## src/rtl/mem_arb_pkg.sv

```systemverilog
// Shared types and helpers for the memory-port arbiter.
//   t_arb_state : arbiter FSM states
//   t_requester : which cache owns / last owned the port
//   line_base() : clears the in-line offset bits of a byte address
package mem_arb_pkg;

  typedef enum logic [2:0] {IDLE, IC_RD, DC_RD, DC_WR, DONE} t_arb_state;
  typedef enum logic {REQ_IC, REQ_DC} t_requester;

  function automatic logic [63:0] line_base(input logic [63:0] addr,
                                            input int unsigned off_bits);
    return addr & ~((64'd1 << off_bits) - 64'd1);
  endfunction

endpackage

```

## src/rtl/mem_arb_beat_ctr.sv

```systemverilog
// Beat counter and beat address generator for one cache-line burst.
//   clk, arstn : clock, async active-low reset
//   load       : capture the line base for the next burst
//   base       : line base address (offset bits already cleared)
//   advance    : current beat completed
//   clear      : return the counter to beat 0
//   last       : current beat is the final beat of the line
//   addr       : byte address of the current beat
module mem_arb_beat_ctr #(
  parameter int ADDR_WIDTH = 64,
  parameter int DATA_WIDTH = 32,
  parameter int BEATS      = 16
) (
  input  logic                  clk,
  input  logic                  arstn,
  input  logic                  load,
  input  logic [ADDR_WIDTH-1:0] base,
  input  logic                  advance,
  input  logic                  clear,
  output logic                  last,
  output logic [ADDR_WIDTH-1:0] addr
);
  import mem_arb_pkg::*;

  localparam int CNT_W     = $clog2(BEATS);
  localparam int STRIDE_SH = $clog2(DATA_WIDTH / 8);

  logic [CNT_W-1:0]      cnt;
  logic [ADDR_WIDTH-1:0] base_q;

  always_ff @(posedge clk or negedge arstn) begin
    if (!arstn) begin
      cnt    <= '0;
      base_q <= '0;
    end else begin
      if (load) base_q <= base;
      if (clear)        cnt <= '0;
      else if (advance) cnt <= cnt + CNT_W'(1);
    end
  end

  assign last = (cnt == CNT_W'(BEATS - 1));
  assign addr = base_q + (ADDR_WIDTH'(cnt) << STRIDE_SH);

endmodule

```

## src/rtl/mem_arbiter.sv

```systemverilog
// Round-robin arbiter of one external memory port between I-cache refills,
// D-cache refills and D-cache writebacks; each grant runs a full BEATS burst.
// Optional feature macro: MEM_ARB_TIMEOUT_EN (per-beat watchdog, o_err pulse).
// Ports:
//   clk, arstn                      clock, async active-low reset
//   i_ic_req/i_ic_addr              I-cache line read request
//   o_ic_grant/rdata/rvalid/done    I-cache response side
//   i_dc_req/we/addr/wdata          D-cache refill or writeback request
//   o_dc_grant/rdata/rvalid/wready/done  D-cache response side
//   o_mem_req/we/addr/wdata         beat request to memory
//   i_mem_ready/i_mem_rdata         beat completion and read data
//   o_err                           watchdog abort, coincident with done
module mem_arbiter #(
  parameter int ADDR_WIDTH = 64,
  parameter int DATA_WIDTH = 32,
  parameter int BEATS      = 16,
  parameter int TIMEOUT    = 255
) (
  input  logic                  clk,
  input  logic                  arstn,
  input  logic                  i_ic_req,
  input  logic [ADDR_WIDTH-1:0] i_ic_addr,
  output logic                  o_ic_grant,
  output logic [DATA_WIDTH-1:0] o_ic_rdata,
  output logic                  o_ic_rvalid,
  output logic                  o_ic_done,
  input  logic                  i_dc_req,
  input  logic                  i_dc_we,
  input  logic [ADDR_WIDTH-1:0] i_dc_addr,
  input  logic [DATA_WIDTH-1:0] i_dc_wdata,
  output logic                  o_dc_grant,
  output logic [DATA_WIDTH-1:0] o_dc_rdata,
  output logic                  o_dc_rvalid,
  output logic                  o_dc_wready,
  output logic                  o_dc_done,
  output logic                  o_mem_req,
  output logic                  o_mem_we,
  output logic [ADDR_WIDTH-1:0] o_mem_addr,
  output logic [DATA_WIDTH-1:0] o_mem_wdata,
  input  logic                  i_mem_ready,
  input  logic [DATA_WIDTH-1:0] i_mem_rdata,
  output logic                  o_err
);
  import mem_arb_pkg::*;

  localparam int OFF_BITS = $clog2(BEATS * DATA_WIDTH / 8);

  t_arb_state state;
  t_requester owner, last_grant, pick;
  logic ic_grant, dc_grant, mem_req, mem_we, ic_done, dc_done, err;
  logic tie, load, last, wd_fire;
  logic [ADDR_WIDTH-1:0] sel_addr, base, beat_addr;

  // Round-robin: on a tie the requester that did not win the previous tie goes.
  assign tie = i_ic_req && i_dc_req;
  always_comb begin
    pick = REQ_IC;
    if (tie)           pick = (last_grant == REQ_IC) ? REQ_DC : REQ_IC;
    else if (i_dc_req) pick = REQ_DC;
  end

  assign sel_addr = (pick == REQ_DC) ? i_dc_addr : i_ic_addr;
  assign base     = ADDR_WIDTH'(line_base(64'(sel_addr), OFF_BITS));
  assign load     = (state == IDLE) && (i_ic_req || i_dc_req);

  mem_arb_beat_ctr #(
    .ADDR_WIDTH (ADDR_WIDTH),
    .DATA_WIDTH (DATA_WIDTH),
    .BEATS      (BEATS)
  ) u_beat_ctr (
    .clk     (clk),
    .arstn   (arstn),
    .load    (load),
    .base    (base),
    .advance (mem_req && i_mem_ready),
    .clear   ((state == DONE) || wd_fire),
    .last    (last),
    .addr    (beat_addr)
  );

`ifdef MEM_ARB_TIMEOUT_EN
  // Counts consecutive not-ready cycles of the current beat; idle/grant
  // cycles have mem_req low, so each burst starts from zero.
  localparam int WD_W = $clog2(TIMEOUT + 1);
  logic [WD_W-1:0] wd;

  always_ff @(posedge clk or negedge arstn) begin
    if (!arstn)                     wd <= '0;
    else if (!mem_req || i_mem_ready) wd <= '0;
    else                            wd <= wd + WD_W'(1);
  end

  // Firing on the TIMEOUT-th stalled cycle lands DONE right when the count
  // would have reached TIMEOUT.
  assign wd_fire = mem_req && !i_mem_ready && (wd == WD_W'(TIMEOUT - 1));
`else
  assign wd_fire = 1'b0;
`endif

  always_ff @(posedge clk or negedge arstn) begin
    if (!arstn) begin
      state      <= IDLE;
      owner      <= REQ_IC;
      last_grant <= REQ_IC;
      ic_grant   <= 1'b0;
      dc_grant   <= 1'b0;
      mem_req    <= 1'b0;
      mem_we     <= 1'b0;
      ic_done    <= 1'b0;
      dc_done    <= 1'b0;
      err        <= 1'b0;
    end else begin
      ic_done <= 1'b0;
      dc_done <= 1'b0;
      err     <= 1'b0;
      case (state)
        IDLE: begin
          if (i_ic_req || i_dc_req) begin
            owner   <= pick;
            mem_req <= 1'b1;
            if (tie) last_grant <= pick;
            if (pick == REQ_IC) begin
              state    <= IC_RD;
              ic_grant <= 1'b1;
            end else begin
              state    <= i_dc_we ? DC_WR : DC_RD;
              dc_grant <= 1'b1;
              mem_we   <= i_dc_we;
            end
          end
        end
        IC_RD, DC_RD, DC_WR: begin
          if (wd_fire || (i_mem_ready && last)) begin
            state   <= DONE;
            mem_req <= 1'b0;
            mem_we  <= 1'b0;
            err     <= wd_fire;
            if (owner == REQ_IC) ic_done <= 1'b1;
            else                 dc_done <= 1'b1;
          end
        end
        DONE: begin
          state    <= IDLE;
          ic_grant <= 1'b0;
          dc_grant <= 1'b0;
        end
        default: state <= IDLE;
      endcase
    end
  end

  assign o_ic_grant  = ic_grant;
  assign o_dc_grant  = dc_grant;
  assign o_ic_done   = ic_done;
  assign o_dc_done   = dc_done;
  assign o_err       = err;
  assign o_mem_req   = mem_req;
  assign o_mem_we    = mem_we;
  assign o_mem_addr  = mem_req ? beat_addr : '0;
  assign o_mem_wdata = mem_we ? i_dc_wdata : '0;

  // Beat handshakes are combinational on ready: the beat completes this cycle.
  assign o_ic_rvalid = (state == IC_RD) && i_mem_ready;
  assign o_dc_rvalid = (state == DC_RD) && i_mem_ready;
  assign o_dc_wready = (state == DC_WR) && i_mem_ready;
  assign o_ic_rdata  = (state == IC_RD) ? i_mem_rdata : '0;
  assign o_dc_rdata  = (state == DC_RD) ? i_mem_rdata : '0;

endmodule

```

## config.mk

```make
export PLATFORM = asap7
export DESIGN_NAME = mem_arbiter
export DESIGN_NICKNAME = d
export VERILOG_FILES = /design/src/rtl/mem_arb_pkg.sv /design/src/rtl/mem_arb_beat_ctr.sv /design/src/rtl/mem_arbiter.sv
export SDC_FILE = /design/constraint.sdc
export NUM_CORES = 1
export LEC_CHECK = 0
export BUFFER_PORTS_ARGS = -buffer_cell BUFx2_ASAP7_75t_R
export CELL_PAD_IN_SITES_DETAIL_PLACEMENT = 0
export CELL_PAD_IN_SITES_GLOBAL_PLACEMENT = 1
export CORE_MARGIN = 2
export CORE_UTILIZATION = 32
export CORNER = TC
export DETAILED_ROUTE_END_ITERATION = 6
export PLACE_DENSITY_LB_ADDON = 0.05
export SYNTH_ARGS = -nofsm -noshare
export SYNTH_HDL_FRONTEND = slang
export SYNTH_HIERARCHICAL = 1
export SYNTH_MINIMUM_KEEP_SIZE = 0
export SYNTH_SLANG_ARGS = --single-unit
```

## constraint.sdc

```tcl
# times in ps, capacitances in fF
create_clock -name clk -period 400 [get_ports clk]
set_input_delay 40 -clock clk [delete_from_list [all_inputs] [get_ports clk]]
set_output_delay 40 -clock clk [all_outputs]
set_load 1 [all_outputs]
```

## asap7_excerpts/config.mk

```make
# Excerpt of asap7/config.mk
# The design's config.mk overrides what is set with ?=.
export DONT_USE_CELLS          = *x1p*_ASAP7* *xp*_ASAP7*
export DONT_USE_CELLS          += SDF* ICG*
export IO_PLACER_H             ?= M4
export IO_PLACER_V             ?= M5
export MIN_ROUTING_LAYER       ?= M2
export MIN_CLK_ROUTING_LAYER   ?= M4
export MAX_ROUTING_LAYER       ?= M7
```

## asap7_excerpts/tech.lef

```lef
# Excerpt of asap7/lef/asap7_tech_1x_201209.lef
LAYER M2
  TYPE ROUTING ;
  DIRECTION HORIZONTAL ;
  WIDTH 0.018 ;
  PITCH 0.045 0.036 ;
END M2
LAYER M3
  TYPE ROUTING ;
  DIRECTION VERTICAL ;
  PITCH 0.036 ;
  WIDTH 0.018 ;
END M3
LAYER M4
  TYPE ROUTING ;
  DIRECTION HORIZONTAL ;
  PITCH 0.048 ;
  WIDTH 0.024 ;
END M4
LAYER M5
  TYPE ROUTING ;
  DIRECTION VERTICAL ;
  PITCH 0.048 ;
  WIDTH 0.024 ;
END M5
LAYER M6
  TYPE ROUTING ;
  DIRECTION HORIZONTAL ;
  PITCH 0.064 ;
  WIDTH 0.032 ;
END M6
LAYER M7
  TYPE ROUTING ;
  DIRECTION VERTICAL ;
  PITCH 0.064 ;
  WIDTH 0.032 ;
  TYPE ROUTING ;
  DIRECTION VERTICAL ;
END M7
# Excerpt of asap7/lef/asap7sc7p5t_28_R_1x_220121a.lef
SITE asap7sc7p5t
  CLASS CORE ;
  SIZE 0.054 BY 0.270 ;
END asap7sc7p5t
```

## asap7_excerpts/setRC.tcl

```tcl
# Excerpt of asap7/setRC.tcl
# kohm/um and fF/um, for estimates until the routed wires are extracted.
set_layer_rc -layer M2 -resistance 4.62311E-02 -capacitance 1.84542E-01
set_layer_rc -layer M3 -resistance 3.63251E-02 -capacitance 1.53955E-01
set_layer_rc -layer M4 -resistance 2.03083E-02 -capacitance 1.89434E-01
set_layer_rc -layer M5 -resistance 1.93005E-02 -capacitance 1.71593E-01
set_layer_rc -layer M6 -resistance 1.18619E-02 -capacitance 1.76146E-01
set_layer_rc -layer M7 -resistance 1.25311E-02 -capacitance 1.47030E-01
set_wire_rc -signal -resistance 3.23151E-02 -capacitance 1.73323E-01
set_wire_rc -clock -resistance 5.13971E-02 -capacitance 1.44549E-01
```

## asap7_excerpts/cells.lib

```liberty
/* Excerpt of the cell library that the flow read, with its values unchanged. It holds, for a
   selection of cell families, the type with the most total area after synthesis of the first run.
   It also covers part of the worst setup path after synthesis of the first run. Delay tables are
   given for some arcs of that path. Of an arc's conditions, only those that set its delay on the
   path are kept. Further tables are examples, with their first few index points only. Units and
   nominal conditions, the same in each file, are given once. Other cells, attributes and tables are
   omitted. */
/* asap7/lib/NLDM/asap7sc7p5t_AO_RVT_TT_nldm_211120.lib.gz */
library (asap7sc7p5t_AO_RVT_TT_nldm_211120) {
  delay_model : table_lookup;
  capacitive_load_unit (1,ff);
  leakage_power_unit : "1pW";
  time_unit : "1ps";
  voltage_unit : "1V";
  input_threshold_pct_fall : 50;
  input_threshold_pct_rise : 50;
  nom_temperature : 25;
  nom_voltage : 0.7;
  output_threshold_pct_fall : 50;
  output_threshold_pct_rise : 50;
  slew_lower_threshold_pct_fall : 10;
  slew_lower_threshold_pct_rise : 10;
  slew_upper_threshold_pct_fall : 90;
  slew_upper_threshold_pct_rise : 90;
  operating_conditions (PVT_0P7V_25C) {
    process : 1;
    temperature : 25;
    voltage : 0.7;
  }
  cell (AO21x1_ASAP7_75t_R) {
    area : 0.08748;
    leakage_power () {
      value : 121.333;
    }
    pin (Y) {
      direction : output;
      function : "(A1 * A2) + (B)";
    }
    pin (A1) {
      direction : input;
      capacitance : 0.556025;
      rise_capacitance : 0.556025;
      fall_capacitance : 0.547479;
    }
    pin (A2) {
      direction : input;
      capacitance : 0.57002;
      rise_capacitance : 0.57002;
      fall_capacitance : 0.56961;
    }
    pin (B) {
      direction : input;
      capacitance : 0.570737;
      rise_capacitance : 0.56451;
      fall_capacitance : 0.570737;
    }
  }
}
/* asap7/lib/NLDM/asap7sc7p5t_INVBUF_RVT_TT_nldm_220122.lib.gz */
library (asap7sc7p5t_INVBUF_RVT_TT_nldm_211120) {
  lu_table_template (delay_template_7x7_x1) {
    variable_1 : input_net_transition;
    variable_2 : total_output_net_capacitance;
  }
  cell (INVx1_ASAP7_75t_R) {
    area : 0.04374;
    pin (Y) {
      direction : output;
      function : "!A";
      timing () {
        related_pin : "A";
        timing_sense : negative_unate;
        timing_type : combinational;
        cell_rise (delay_template_7x7_x1) {
          index_1 ("5, 10, 20, 40, 80, 160, 320");
          index_2 ("0.72, 1.44, 2.88, 5.76, 11.52, 23.04, 46.08");
          values ( \
            "6.90715, 9.84125, 15.5755, 26.9756, 49.6911, 95.0852, 185.841", \
            "8.69936, 11.6159, 17.3129, 28.738, 51.4415, 96.774, 187.526", \
            "11.5932, 15.2686, 21.1646, 32.4575, 55.0418, 100.506, 191.151", \
            "15.6899, 20.6986, 28.2361, 39.9619, 62.513, 107.798, 198.791", \
            "21.0838, 28.1233, 38.7407, 54.3196, 77.9532, 123.03, 213.516", \
            "28.5652, 38.3047, 53.061, 74.7708, 106.1, 154.007, 243.749", \
            "38.8422, 52.0426, 72.259, 102.852, 146.785, 210.057, 305.864" \
          );
        }
      }
    }
    pin (A) {
      direction : input;
      capacitance : 0.619928;
      rise_capacitance : 0.619928;
      fall_capacitance : 0.619647;
    }
  }
}
/* asap7/lib/NLDM/asap7sc7p5t_SEQ_RVT_TT_nldm_220123.lib */
library (asap7sc7p5t_SEQ_RVT_TT_nldm_220123) {
  power_lut_template (passive_power_template_7x1) {
    variable_1 : input_transition_time;
  }
  cell (DFFASRHQNx1_ASAP7_75t_R) {
    area : 0.37908;
    leakage_power () {
      value : 288.555;
    }
    pin (QN) {
      direction : output;
      function : "IQN";
    }
    pin (CLK) {
      direction : input;
      capacitance : 0.462899;
      rise_capacitance : 0.462899;
      fall_capacitance : 0.461096;
      internal_power () {
        when : "(!D * !RESETN * !SETN * !QN)";
        rise_power (passive_power_template_7x1) {
          index_1 ("5, 10");
          values ( \
            "0.267014, 0.264108" \
          );
        }
      }
    }
    pin (D) {
      direction : input;
      capacitance : 0.561679;
      rise_capacitance : 0.561679;
      fall_capacitance : 0.558755;
    }
    pin (RESETN) {
      direction : input;
      capacitance : 0.73979;
      rise_capacitance : 0.73979;
      fall_capacitance : 0.737324;
    }
    pin (SETN) {
      direction : input;
      capacitance : 1.07945;
      rise_capacitance : 1.07724;
      fall_capacitance : 1.07945;
    }
    ff (IQN,IQNN) {
      clear : "!SETN";
      clocked_on : "CLK";
      next_state : "!D";
      preset : "!RESETN";
    }
  }
}
/* asap7/lib/NLDM/asap7sc7p5t_SIMPLE_RVT_TT_nldm_211120.lib.gz */
library (asap7sc7p5t_SIMPLE_RVT_TT_nldm_211120) {
  lu_table_template (delay_template_7x7_x1) {
    variable_1 : input_net_transition;
    variable_2 : total_output_net_capacitance;
  }
  cell (AND2x2_ASAP7_75t_R) {
    area : 0.08748;
    leakage_power () {
      value : 149.786;
    }
    pin (Y) {
      direction : output;
      function : "(A * B)";
    }
    pin (A) {
      direction : input;
      capacitance : 0.483326;
      rise_capacitance : 0.483326;
      fall_capacitance : 0.470103;
    }
    pin (B) {
      direction : input;
      capacitance : 0.526322;
      rise_capacitance : 0.526025;
      fall_capacitance : 0.526322;
    }
  }
  cell (FAx1_ASAP7_75t_R) {
    area : 0.20412;
    pin (CON) {
      direction : output;
      function : "(!A * !B) + (!A * !CI) + (!B * !CI)";
      timing () {
        related_pin : "CI";
        timing_sense : negative_unate;
        timing_type : combinational;
        when : "(A * !B)";
        cell_fall (delay_template_7x7_x1) {
          index_1 ("5, 10, 20, 40, 80, 160, 320");
          index_2 ("0.72, 1.44, 2.88, 5.76, 11.52, 23.04, 46.08");
          values ( \
            "14.1164, 18.3907, 26.7797, 43.4338, 76.6163, 142.876, 275.386", \
            "15.781, 20.0678, 28.4641, 45.1133, 78.242, 144.532, 277.067", \
            "18.8853, 23.1991, 31.6901, 48.2413, 81.5051, 147.708, 280.161", \
            "24.4416, 29.6789, 38.1638, 54.9147, 88.1026, 154.165, 286.558", \
            "31.9266, 38.7484, 50.0536, 68.5818, 101.608, 168.002, 300.428", \
            "41.321, 50.6733, 65.5858, 90.7151, 128.481, 194.464, 326.891", \
            "53.2781, 65.7191, 86.0098, 119.375, 171.071, 249.173, 382.006" \
          );
        }
      }
    }
    pin (SN) {
      direction : output;
      function : "(A * B * !CI) + (A * !B * CI) + (!A * B * CI) + (!A * !B * !CI)";
    }
    pin (A) {
      direction : input;
      capacitance : 1.82696;
      rise_capacitance : 1.82329;
      fall_capacitance : 1.82696;
    }
    pin (B) {
      direction : input;
      capacitance : 1.99671;
      rise_capacitance : 1.99586;
      fall_capacitance : 1.99671;
    }
    pin (CI) {
      direction : input;
      capacitance : 1.49446;
      rise_capacitance : 1.4923;
      fall_capacitance : 1.49446;
    }
  }
  cell (NOR2x1_ASAP7_75t_R) {
    area : 0.08748;
    leakage_power () {
      value : 82.0628;
    }
    pin (Y) {
      direction : output;
      function : "(!A * !B)";
    }
    pin (A) {
      direction : input;
      capacitance : 1.00136;
      rise_capacitance : 0.963743;
      fall_capacitance : 1.00136;
    }
    pin (B) {
      direction : input;
      capacitance : 1.01718;
      rise_capacitance : 1.01718;
      fall_capacitance : 1.01471;
    }
  }
  cell (OR4x1_ASAP7_75t_R) {
    area : 0.10206;
    leakage_power () {
      value : 88.8269;
    }
    pin (Y) {
      direction : output;
      function : "(A) + (B) + (C) + (D)";
    }
    pin (A) {
      direction : input;
      capacitance : 0.596175;
      rise_capacitance : 0.596175;
      fall_capacitance : 0.592498;
    }
    pin (B) {
      direction : input;
      capacitance : 0.551855;
      rise_capacitance : 0.541074;
      fall_capacitance : 0.551855;
    }
    pin (C) {
      direction : input;
      capacitance : 0.547777;
      rise_capacitance : 0.537029;
      fall_capacitance : 0.547777;
    }
    pin (D) {
      direction : input;
      capacitance : 0.567232;
      rise_capacitance : 0.554792;
      fall_capacitance : 0.567232;
    }
  }
  cell (OR5x1_ASAP7_75t_R) {
    area : 0.11664;
    pin (Y) {
      direction : output;
      function : "(A) + (B) + (C) + (D) + (E)";
      timing () {
        related_pin : "B";
        timing_sense : positive_unate;
        timing_type : combinational;
        cell_fall (delay_template_7x7_x1) {
          index_1 ("5, 10, 20, 40, 80, 160, 320");
          index_2 ("0.72, 1.44, 2.88, 5.76, 11.52, 23.04, 46.08");
          values ( \
            "40.2912, 44.8073, 52.0783, 63.9474, 84.4972, 122.653, 197.505", \
            "41.3453, 45.8883, 53.1285, 65.0112, 85.5596, 123.711, 198.561", \
            "43.4673, 48.015, 55.2629, 67.1346, 87.6673, 125.863, 200.691", \
            "47.8563, 52.3407, 59.5825, 71.4489, 92.0036, 130.148, 205.004", \
            "55.5851, 60.2643, 67.7799, 79.8665, 100.514, 138.732, 213.563", \
            "67.1004, 71.9537, 79.4567, 91.8224, 112.855, 151.625, 226.544", \
            "84.306, 89.5504, 97.5761, 110.228, 131.456, 170.203, 245.729" \
          );
        }
      }
    }
    pin (A) {
      direction : input;
      capacitance : 0.516661;
      rise_capacitance : 0.516661;
      fall_capacitance : 0.515297;
    }
    pin (B) {
      direction : input;
      capacitance : 0.469667;
      rise_capacitance : 0.458156;
      fall_capacitance : 0.469667;
    }
    pin (C) {
      direction : input;
      capacitance : 0.468006;
      rise_capacitance : 0.456165;
      fall_capacitance : 0.468006;
    }
    pin (D) {
      direction : input;
      capacitance : 0.468636;
      rise_capacitance : 0.457041;
      fall_capacitance : 0.468636;
    }
    pin (E) {
      direction : input;
      capacitance : 0.505944;
      rise_capacitance : 0.493509;
      fall_capacitance : 0.505944;
    }
  }
}
```

The excerpt's cells in the synthesized netlist of the first run

Instances and area:

| cell                          | count | area (µm²) |
|---|---|---|
| DFFASRHQNx1                   | 79    | 29.947 |
| AND2x2                        | 230   | 20.120 |
| AO21x1                        | 125   | 10.935 |
| NOR2x1                        | 82    | 7.173 |
| OR4x1                         | 33    | 3.368 |
| OR5x1                         | 11    | 1.283 |
| INVx1                         | 29    | 1.268 |
| FAx1                          | 1     | 0.204 |
| types not in the excerpt (26) | 207   | 22.351 |
| total                         | 797   | 96.651 |

Slew, load and delay along the worst setup path after synthesis of the first run

No wires, ideal clock.

Path kind: register to output
Clock arrival at the launching flip-flop: 0.0 ps

Arcs:

| cell        | arc       | transitions  | input transition (ps) | load capacitance (fF) | arc delay (ps) |
|---|---|---|---|---|---|
| DFFASRHQNx1 | CLK -> QN | rise -> fall | 0.0                   | 4.64                  | 73.7 |
| OR2x2       | A -> Y    | fall -> fall | 49.3                  | 1.58                  | 33.8 |
| INVx1       | A -> Y    | fall -> rise | 12.6                  | 1.49                  | 12.8 |
| FAx1        | CI -> CON | rise -> fall | 16.5                  | 1.92                  | 24.9 |
| MAJx2       | C -> Y    | fall -> fall | 38.6                  | 2.38                  | 38.8 |
| AO21x1      | A2 -> Y   | fall -> fall | 16.2                  | 0.53                  | 21.4 |
| BUFx2       | A -> Y    | fall -> fall | 8.7                   | 5.75                  | 28.0 |
| OR5x1       | B -> Y    | fall -> fall | 23.6                  | 0.53                  | 43.1 |
| BUFx2       | A -> Y    | fall -> fall | 14.8                  | 8.19                  | 34.3 |
| OR4x1       | D -> Y    | fall -> fall | 31.6                  | 0.96                  | 42.9 |
| XOR2x2      | B -> Y    | fall -> rise | 16.3                  | 0.53                  | 34.0 |
| AND2x2      | B -> Y    | rise -> rise | 9.3                   | 1.00                  | 19.7 |

Arrival: 407.5 ps
Data required time: 360.0 ps
Path slack: -47.5 ps

==> flow_metrics.env, run 1 <==
export IMPL_critical_path_required_ps=360
export IMPL_ant_nets=0
export IMPL_ir_drop_mv=3.735
export IMPL_synthTopCellsByArea="DFFASRHQNx1 (31%), AND2x2 (21%), AO21x1 (11%), NOR2x1 (7.4%), OR4x1 (3.5%)"
export IMPL_die_area_um2=457.1
export IMPL_start_util=0.3288
export IMPL_drc=0
export IMPL_dp_worst_setup_slack_ps=-18.97
export IMPL_timing_final_crit_share=1.206
export IMPL_p_per_area_nw_per_um2=14630
export IMPL_grt_util_all_layers=0.08863
export IMPL_dp_hpwl_mm=2.856
export IMPL_synth_cell_type_count=34
export IMPL_cp_top_family="simple AND/OR/NAND/NOR gates"
export IMPL_clk_latency_ps=67
export IMPL_cts_buffers=9
export IMPL_avgSynthCellArea_um2=0.1213
export IMPL_multiInputGateArea_um2=61.98
export IMPL_cp_start_kind="flop"
export IMPL_vias=9060
export IMPL_cts_tree="done"
export IMPL_slew_headroom=0.3842
export IMPL_regArea_um2=29.95
export IMPL_synthXorXnorAreaFrac=0.06472
export IMPL_crit_slowest_cell="DFFASRHQNx1"
export IMPL_crit_type="reg -> out"
export IMPL_cp_data_arrival_time_ps=442
export IMPL_cp_max_fo=3
export IMPL_cts_sinks=79
export IMPL_synth_compound_area_share=0.1671
export IMPL_row_count=63
export IMPL_synth_yosys_seq_area_share=0.3099
export IMPL_endpoint_kind="primary output"
export IMPL_async_flop_share=1.000
export IMPL_synth_most_common_cell="AND2x2"
export IMPL_final_area_um2=140.5
export IMPL_gp_routability_congestion=0.5728
export IMPL_rsz0062_at_grt="true"
export IMPL_worst_pin_slew_ps=197.0
export IMPL_grt_pass1_wl_mm=5.031
export IMPL_synth_largest_area_cell="DFFASRHQNx1"
export IMPL_design_core_area_um2=293.9
export IMPL_finalClockSkew_ps=4.543
export IMPL_grt_ovfl_total=0
export IMPL_htreeDepth=3
export IMPL_yosysWarnings=33
export IMPL_hold_path_class="in -> reg"
export IMPL_die_width_um=21.38
export IMPL_dr_pass1_iters=3
export IMPL_grt_pass1_vias=8498
export IMPL_r2r_start="state[2]$_DFFE_PN0P_"
export IMPL_viasPerCell=6.318
export IMPL_synth_simple_gate_area_share=0.3907
export IMPL_clk_pin_slew_ps=29
export IMPL_drive_gt1_frac=0.6154
export IMPL_final_nets=1502
export IMPL_violations="setup timing"
export IMPL_synth_fa_ha_area_frac=0.007543
export IMPL_status="finished, violations left"
export IMPL_grt_max_degree=66
export IMPL_power_leakage_nw=124.9
export IMPL_period_minus_slack_ps=482.4
export IMPL_avgRoutedWirePerCell_um=2.415
export IMPL_synth_cells=797
export IMPL_io_pins=368
export IMPL_fp_dieH_um=21.38
export IMPL_n_antenna_cell=0
export IMPL_area_growth_syn_to_layout_pct=45.33
export IMPL_synth_ff_type="DFFASRHQNx1"
export IMPL_synth_comb_area_leader="simple AND/OR/NAND/NOR gates"
export IMPL_cpPeakStageDelay_ps=65
export IMPL_worstSetupStartpoint="u_beat_ctr/cnt[0]$_DFFE_PN0P_"
export IMPL_synth_area_um2=96.65
export IMPL_critical_path_cell_chain="OR2x2 > INVx2 > FAx1 > MAJx2 > AO21x1 > OR5x1 > BUFx3 > OR4x1 > AND2x2 > AND2x2 > BUFx3"
export IMPL_synth_top_area_frac=0.3099
export IMPL_setup_ws_ps=-82.41
export IMPL_hold_violations=0
export IMPL_hp_start="i_ic_addr[12]"
export IMPL_final_max_slew_viol_count=0
export IMPL_io_buffers=354
export IMPL_fillers=1764
export IMPL_max_freq_ghz=2.073
export IMPL_wl_mm=3.463
export IMPL_place_area_um2=133.4
export IMPL_cap_violations=0
export IMPL_cp_num_buf_inv=3
export IMPL_synthTopCellsByCount="AND2x2 (230), AO21x1 (125), NOR2x1 (82)"
export IMPL_cts_buffer_depth=2
export IMPL_first_iter_violations=146
export IMPL_synth_seq_cells=79
export IMPL_setup_violations=57
export IMPL_clockRootBuffer="BUFx4"
[report_power, final]
| group | total, mW | internal, mW | leakage, nW | switching [mW] |
|---|---|---|---|---|
| combinational | 1.42 | 0.835 | 109 | 0.583 |
| clock | 0.159 | 0.0663 | 2.21 | 0.0924 |
| sequential | 0.478 | 0.382 | 13.5 | 0.0958 |
| total | 2.05 | 1.28 | 125 | 0.771 |
[cell type report]
class,count,area share
Multi-Input combinational cell,631,0.4412
Timing Repair Buffer,466,0.2703
Sequential cell,79,0.2132
Tie cell,86,0.02678
Tap cell,126,0.02616
Inverter,30,0.009653
Clock buffer,11,0.009238
Clock inverter,5,0.003425
[final timing paths]
kind | to | slack [ps] | depth (start not counted)
worst max-delay path | o_mem_addr[41] | -82 | 11
worst min-delay path | u_beat_ctr/base_q[12]$_DFFE_PN0P_ | 7 | 3
worst max register to register | u_beat_ctr/base_q[26]$_DFFE_PN0P_ | 103 | 5
worst min register to register | o_mem_we$_DFFE_PN0P_ | 57 | 1
max in group asynchronous | u_beat_ctr/base_q[7]$_DFFE_PN0P_ | 271 | 3
min in group asynchronous | u_beat_ctr/base_q[49]$_DFFE_PN0P_ | 9 | 2
[per-stage QoR]
stage / instances / total power, mW / hold WS, ps / setup TNS, ps / utilization
2_1_floorplan: 880 / 1.383 / 18.84 / -222.1 / -
3_3_place_gp: 1389 / 1.855 / 57.97 / -169.7 / 0.4540
3_5_place_dp: 1389 / 1.852 / 58.66 / -207.7 / 0.4540
4_1_cts: 1422 / 2.073 / 3.466 / -3236 / 0.4736
5_1_grt: 1434 / 2.154 / 1.393 / -4050 / 0.4779
6_report: 1434 / 2.055 / 6.818 / -3212 / 0.4779
[sequential cells by signal, summed over array words and instances, names as in the netlist]
register / cells
state: 3
o_dc_grant: 1
o_mem_we: 1
last_grant: 1
o_dc_done: 1
o_mem_req: 1
u_beat_ctr/base_q: 64
o_ic_done: 1
o_ic_grant: 1
owner: 1
u_beat_ctr/cnt: 4
[per-layer routing]
layer,wire (µm),share of wire,global-route usage,up-vias
M1,-,-,-,3557
M2,1202,0.35,0.1715,4680
M3,1501,0.43,0.1621,546
M4,358,0.10,0.04754,273
M5,394,0.11,0.05693,2
M6,2,0.00058,0.0005355,2
M7,3,0.00087,0.0007407,-
[timing repair]
action | in CTS | in global routing
resized for setup | 80 | 6
pin swaps | 62 | 32
gates cloned | 1 | 0
setup endpoints to repair | 57 | 58
hold endpoints to repair | 2 | 0
setup buffers | 15 | 14
hold buffers | 1 | 0
[cell families after synthesis]
kind of cell    count (synthesis)
compound gates                169
other cells                     3
flops                          79
simple gates                  417
fa+ha+maj                       5
xor+xnor                       39
buf+inv                        85
[cells in the final DEF, fill, tap and decap left out, drive strengths merged, types with 2 or more instances in the layout]
cell type / instances
AND2: 230
AND3: 5
AND4: 3
AO21: 125
AO32: 2
AOI21: 13
AOI22: 2
BUF: 477
DFFASRHQN: 79
INV: 35
MAJ: 4
NAND2: 4
NOR2: 82
NOR3: 6
OA21: 12
OAI21: 10
OR2: 18
OR3: 26
OR4: 33
OR5: 11
TIEHI: 79
TIELO: 7
XNOR2: 18
XOR2: 21
[worst register-to-register path: stages (launching register included)]
cell,delay (ps)
DFFASRHQNx1,95
AND3x1,49
OA21x2,37
BUFx6f,43
NOR2x1,45
AO21x1,25
(Power assumes the default switching activity.)
==> run 2: changes to the inputs <==
Settings changed: SKIP_CTS_REPAIR_TIMING set to 1, SLEW_MARGIN set to 5.
==> run 2 against run 1 <==
  * The flow still finishes with violations (setup timing)
  * Core utilization decreased by 0.37 points
  * Sequential power about the same
  * Clock-buffer cell count unchanged
  * Cell count decreased by 0.42%
  * Clock skew increased by 0.10 ps
  * Hold slack got worse by 0.12 ps
  * Clock power about the same
  * Routed wire length decreased by 0.14%
  * Critical path type unchanged
  * Largest cell class unchanged
  * Largest power group unchanged
==> flow_metrics.env, run 2 (same netlist as run 1, synthesis figures left out) <==
export IMPL_status="finished, violations left"
export IMPL_violations="setup timing"
export IMPL_row_count=63
export IMPL_final_max_slew_viol_count=0
export IMPL_cts_tree="done"
export IMPL_r2r_cells=5
export IMPL_cp_endpoint="o_mem_addr[50]"
export IMPL_drive_gt1_frac=0.6114
export IMPL_clkPwrFrac=0.078
export IMPL_slew_headroom=0.3800
export IMPL_largest_register_ffs=64
export IMPL_hold_path_class="in -> reg"
export IMPL_fp_dieH_um=21.38
export IMPL_final_nets=1496
export IMPL_crit_slowest_cell="DFFASRHQNx1"
export IMPL_first_iter_violations=146
export IMPL_vias=9012
export IMPL_max_flop_register="u_beat_ctr/base_q"
export IMPL_critical_path_required_ps=360
export IMPL_avgRoutedWirePerCell_um=2.422
export IMPL_grt_util_all_layers=0.08711
export IMPL_place_area_um2=133.4
export IMPL_cts_buffer_depth=2
export IMPL_io_pins=368
export IMPL_worstSetupStartpoint="u_beat_ctr/cnt[0]$_DFFE_PN0P_"
export IMPL_final_area_um2=139.4
export IMPL_cts_buffers=9
export IMPL_viasPerCell=6.311
export IMPL_htreeDepth=3
export IMPL_die_area_um2=457.1
export IMPL_clk_pin_slew_ps=29
export IMPL_layout_common_cells="BUFx2 (304), AND2x2 (230), BUFx3 (138)"
export IMPL_area_growth_syn_to_layout_pct=44.20
export IMPL_cp_start_kind="flop"
export IMPL_dr_pass1_iters=3
export IMPL_setup_ws_ps=-80.78
export IMPL_seqPwrFrac=0.234
export IMPL_grt_pass1_vias=8348
export IMPL_ant_nets=0
export IMPL_period_minus_slack_ps=480.8
export IMPL_n_antenna_cell=0
export IMPL_p_int_mw=1.275
export IMPL_worst_pin_slew_ps=198.4
export IMPL_grt_pass1_wl_mm=4.941
export IMPL_p_sw_frac=0.3766
export IMPL_start_util=0.3288
export IMPL_dp_worst_setup_slack_ps=-18.97
export IMPL_power_leakage_nw=122.5
export IMPL_endpoint_kind="primary output"
export IMPL_cp_data_arrival_time_ps=441
export IMPL_clk_latency_ps=67
export IMPL_hold_violations=0
export IMPL_setup_violations=57
export IMPL_finalClockSkew_ps=4.643
export IMPL_design_core_area_um2=293.9
export IMPL_gp_routability_congestion=0.5728
export IMPL_grt_ovfl_total=0
export IMPL_critical_path_cell_chain="OR2x2 > INVx2 > FAx1 > MAJx2 > AO21x1 > OR5x1 > BUFx3 > NOR3x1 > XNOR2x2 > AND2x2 > BUFx2"
export IMPL_cpPeakStageDelay_ps=64
export IMPL_rrSetupSlack_ps=103
export IMPL_cp_max_fo=6
export IMPL_drc=0
export IMPL_die_width_um=21.38
export IMPL_reg2reg_to="u_beat_ctr/base_q[52]$_DFFE_PN0P_"
export IMPL_p_per_area_nw_per_um2=14680
export IMPL_r2r_start="state[2]$_DFFE_PN0P_"
export IMPL_final_common_cell="BUFx2"
export IMPL_p_switching_mw=0.7704
export IMPL_clockRootBuffer="BUFx4"
export IMPL_stdcell_count=1428
export IMPL_cap_violations=0
export IMPL_final_util=0.4742
export IMPL_wl_mm=3.458
export IMPL_io_buffers=354
export IMPL_grt_max_degree=66
export IMPL_max_freq_ghz=2.080
export IMPL_dp_hpwl_mm=2.856
export IMPL_rsz0062_at_grt="true"
export IMPL_top_regs="u_beat_ctr/base_q: 64 flops, u_beat_ctr/cnt: 4 flops, state: 3 flops"
export IMPL_dp_cells=1389
export IMPL_cts_sinks=79
export IMPL_timing_final_crit_share=1.202
export IMPL_ir_drop_mv=3.713
export IMPL_crit_type="reg -> out"
export IMPL_power_frac_comb=0.688
run 2: changes by cell type in the layout (fill, tap and decap cells not counted), sizes merged:
cell  change
BUF       -6
run 2: cell type report:
cell class,instances,area (µm²)
fillers,1779,154.6
repair buffers,460,37.03
well taps,126,3.674
multi-input cells,631,61.82
tie cells,86,3.762
flip-flops and latches,79,29.95
inverters,30,1.356
clock buffers,11,1.298
clock inverters,5,0.4811
run 2: worst max-delay path: cells and delay by family (launching register included):
kind,cells,cell delay (ps)
AND/OR/NAND/NOR,4,118
XOR/XNOR,1,37
flip-flops,1,64
buffers and inverters,3,63
adder cells (fa/ha/maj),2,61
AO/OA/AOI/OAI,1,29
run 2: metal layers:
layer | up-vias | global-route usage | routed length [µm]
M3 | 565 | 0.1590 | 1507
M4 | 273 | 0.04720 | 357
M7 | - | 0.0007407 | 3
M5 | 2 | 0.05561 | 383
M2 | 4625 | 0.1688 | 1203
M6 | 2 | 0.0005355 | 2
M1 | 3545 | - | -
run 2: power groups by stage:
stage | registers, mW | clock network (mW) | logic [mW]
6_report | 0.479 | 0.159 | 1.41
5_1_grt | 0.488 | 0.169 | 1.49
4_1_cts | 0.480 | 0.162 | 1.37
3_5_place_dp | 0.487 | 0 | 1.36
3_3_place_gp | 0.488 | 0 | 1.37
2_1_floorplan | 0.526 | 0 | 0.856
run 2: worst min path at each step:
stage / depth (start not counted) / start / slack [ps] / endpoint
floorplan: 0 / arstn / 19 / last_grant$_DFFE_PN0P_
global placement: 1 / o_mem_we$_DFFE_PN0P_ / 58 / o_mem_we$_DFFE_PN0P_
detailed placement: 1 / o_mem_we$_DFFE_PN0P_ / 59 / o_mem_we$_DFFE_PN0P_
CTS: 1 / arstn / -0.3 / u_beat_ctr/base_q[49]$_DFFE_PN0P_
global route: 3 / i_ic_addr[6] / 1 / u_beat_ctr/base_q[6]$_DFFE_PN0P_
finish: 3 / i_ic_addr[12] / 7 / u_beat_ctr/base_q[12]$_DFFE_PN0P_
run 2: through the flow:
stage | hold WS (ps) | power, mW | TNS (ps)
after floorplan | 18.84 | 1.383 | -222.1
after global placement | 57.97 | 1.855 | -169.7
after detailed placement | 58.66 | 1.852 | -207.7
after CTS | -0.3477 | 2.013 | -4063
after global routing | 1.393 | 2.143 | -4140
final | 6.694 | 2.046 | -3294
==> run 3: changes to the inputs <==
Settings changed: CORE_UTILIZATION 32 to 36.
Clock period 400 ps to 490 ps, I/O delays scaled along.
==> run 3 against run 2 <==
  * The run still ends with setup timing unresolved
  * Combinational power fell by 28%
  * First-iteration DRC count rose by 12%
  * Sequential power fell by 7.3%
  * Clock power fell by 17%
  * Core utilization rose by 3.0 points
  * Critical path type unchanged
==> flow_metrics.env, run 3 (same netlist as run 1, synthesis figures left out) <==
export IMPL_n_antenna_cell=0
export IMPL_wl_mm=3.355
export IMPL_dr_pass1_iters=4
export IMPL_clockRootBuffer="BUFx4"
export IMPL_hold_path_class="in -> async"
export IMPL_first_iter_violations=163
export IMPL_io_buffers=354
export IMPL_violations="setup timing"
export IMPL_crit_slowest_cell="OR5x2"
export IMPL_hold_violations=0
export IMPL_busiest_layer="M2"
export IMPL_timing_final_crit_share=1.054
export IMPL_holdWs_ps=13.97
export IMPL_avgRoutedWirePerCell_um=2.467
export IMPL_area_growth_syn_to_layout_pct=37.92
export IMPL_rrSetupSlack_ps=132
export IMPL_cts_sinks=79
export IMPL_cts_buffer_depth=2
export IMPL_crit_type="reg -> out"
export IMPL_dp_hpwl_mm=2.663
export IMPL_viasPerCell=6.496
export IMPL_worstSetupStartpoint="u_beat_ctr/base_q[2]$_DFFE_PN0P_"
export IMPL_drive_gt1_frac=0.5911
export IMPL_m2_usage=0.1784
export IMPL_fin_tns_setup_ps=-428.3
export IMPL_stdcell_count=1360
export IMPL_setup_violations=32
export IMPL_grt_pass1_wl_mm=4.780
export IMPL_r2r_cells=5
export IMPL_cts_tree="done"
export IMPL_max_freq_ghz=1.937
export IMPL_final_max_slew_viol_count=0
export IMPL_cpPeakStageDelay_ps=71
export IMPL_total_power_mw=1.584
export IMPL_ant_nets=0
export IMPL_cp_data_arrival_time_ps=467
export IMPL_die_area_um2=415.5
export IMPL_p_per_area_nw_per_um2=11880
export IMPL_setup_ws_ps=-26.31
export IMPL_clk_pin_slew_ps=28
export IMPL_vias=8834
export IMPL_slew_headroom=0.3135
export IMPL_htreeDepth=3
export IMPL_critical_path_cell_chain="OR2x2 > INVx2 > FAx1 > MAJx2 > AO21x1 > OR5x2 > BUFx6f > NOR3x2 > XNOR2x2 > AND2x2 > BUFx3"
export IMPL_finalClockSkew_ps=4.694
export IMPL_grt_util_all_layers=0.09205
export IMPL_r2r_start="state[2]$_DFFE_PN0P_"
export IMPL_cts_buffers=9
export IMPL_final_common_cell="BUFx2"
export IMPL_rsz0062_at_grt="true"
export IMPL_layout_common_cells="BUFx2 (318), AND2x2 (230), AO21x1 (125)"
export IMPL_top_regs="u_beat_ctr/base_q: 64 flops, u_beat_ctr/cnt: 4 flops, state: 3 flops"
export IMPL_grt_pass1_vias=8195
export IMPL_grt_ovfl_total=0
export IMPL_cp_top_family="simple AND/OR/NAND/NOR gates"
export IMPL_reg2reg_to="u_beat_ctr/base_q[36]$_DFFE_PN0P_"
export IMPL_drc=0
export IMPL_max_flop_register="u_beat_ctr/base_q"
export IMPL_dp_cells=1312
export IMPL_largest_register_ffs=64
export IMPL_grtUsagem4=0.05625
export IMPL_ir_drop_mv=4.141
export IMPL_status="finished, violations left"
export IMPL_endpoint_kind="primary output"
export IMPL_final_nets=1434
export IMPL_clk_latency_ps=67
export IMPL_cp_num_buf_inv=3
export IMPL_row_count=60
export IMPL_worst_pin_slew_ps=219.7
export IMPL_period_minus_slack_ps=516.3
export IMPL_die_width_um=20.39
export IMPL_grt_max_degree=66
export IMPL_cp_max_fo=7
export IMPL_gp_routability_congestion=0.5805
export IMPL_power_leakage_nw=112.4
export IMPL_cp_start_kind="flop"
export IMPL_design_core_area_um2=264.2
export IMPL_io_pins=368
export IMPL_critical_path_required_ps=441
export IMPL_start_util=0.3658
export IMPL_dp_worst_setup_slack_ps=25.19
export IMPL_cap_violations=0
export IMPL_use_m3=0.1621
export IMPL_fp_dieH_um=20.39
## run 3: where the power goes
group / switching [mW] / internal, mW
Clock: 0.0764 / 0.0559
Sequential: 0.131 / 0.312
Combinational: 0.407 / 0.601
Total: 0.615 / 0.969
## run 3: worst reg2reg max path, delay by kind of cell (launching register included)
family                 cells  stage delay, ps
buffers and inverters      1              64
AND/OR/NAND/NOR            2             103
AO/OA/AOI/OAI              2              93
flip-flops                 1              95
## run 3: layer usage
layer	share of wire	vias up	wire (µm)
M2	0.34	4528	1127
M6	0.0021	4	7
M7	0	-	0
M4	0.13	257	430
M1	-	3424	-
M5	0.11	8	380
M3	0.42	613	1409
## run 3: worst max path at each step
stage	to	slack [ps]	depth (start not counted)
global route	o_mem_addr[50]	-42	11
detailed placement	o_mem_addr[49]	25	10
CTS	o_mem_addr[49]	-53	10
global placement	o_mem_addr[49]	26	10
finish	o_mem_addr[50]	-26	11
floorplan	o_mem_addr[40]	34	11
## run 3: layout make-up
class / instances / area, µm²
Fill cell: 1567 / 130.9
Multi-Input combinational cell: 634 / 62.33
Timing Repair Buffer: 395 / 30.62
Sequential cell: 79 / 29.95
Tie cell: 86 / 3.762
Tap cell: 120 / 3.499
Inverter: 30 / 1.356
Clock buffer: 11 / 1.327
Clock inverter: 5 / 0.4666
## run 3: stage by stage
| stage | util | cell area (µm²) |
|---|---|---|
| 2_1_floorplan | - | 100.3 |
| 3_3_place_gp | 0.4795 | 126.7 |
| 3_5_place_dp | 0.4795 | 126.7 |
| 4_1_cts | 0.4863 | 128.5 |
| 5_1_grt | 0.5046 | 133.3 |
| 6_report | 0.5046 | 133.3 |
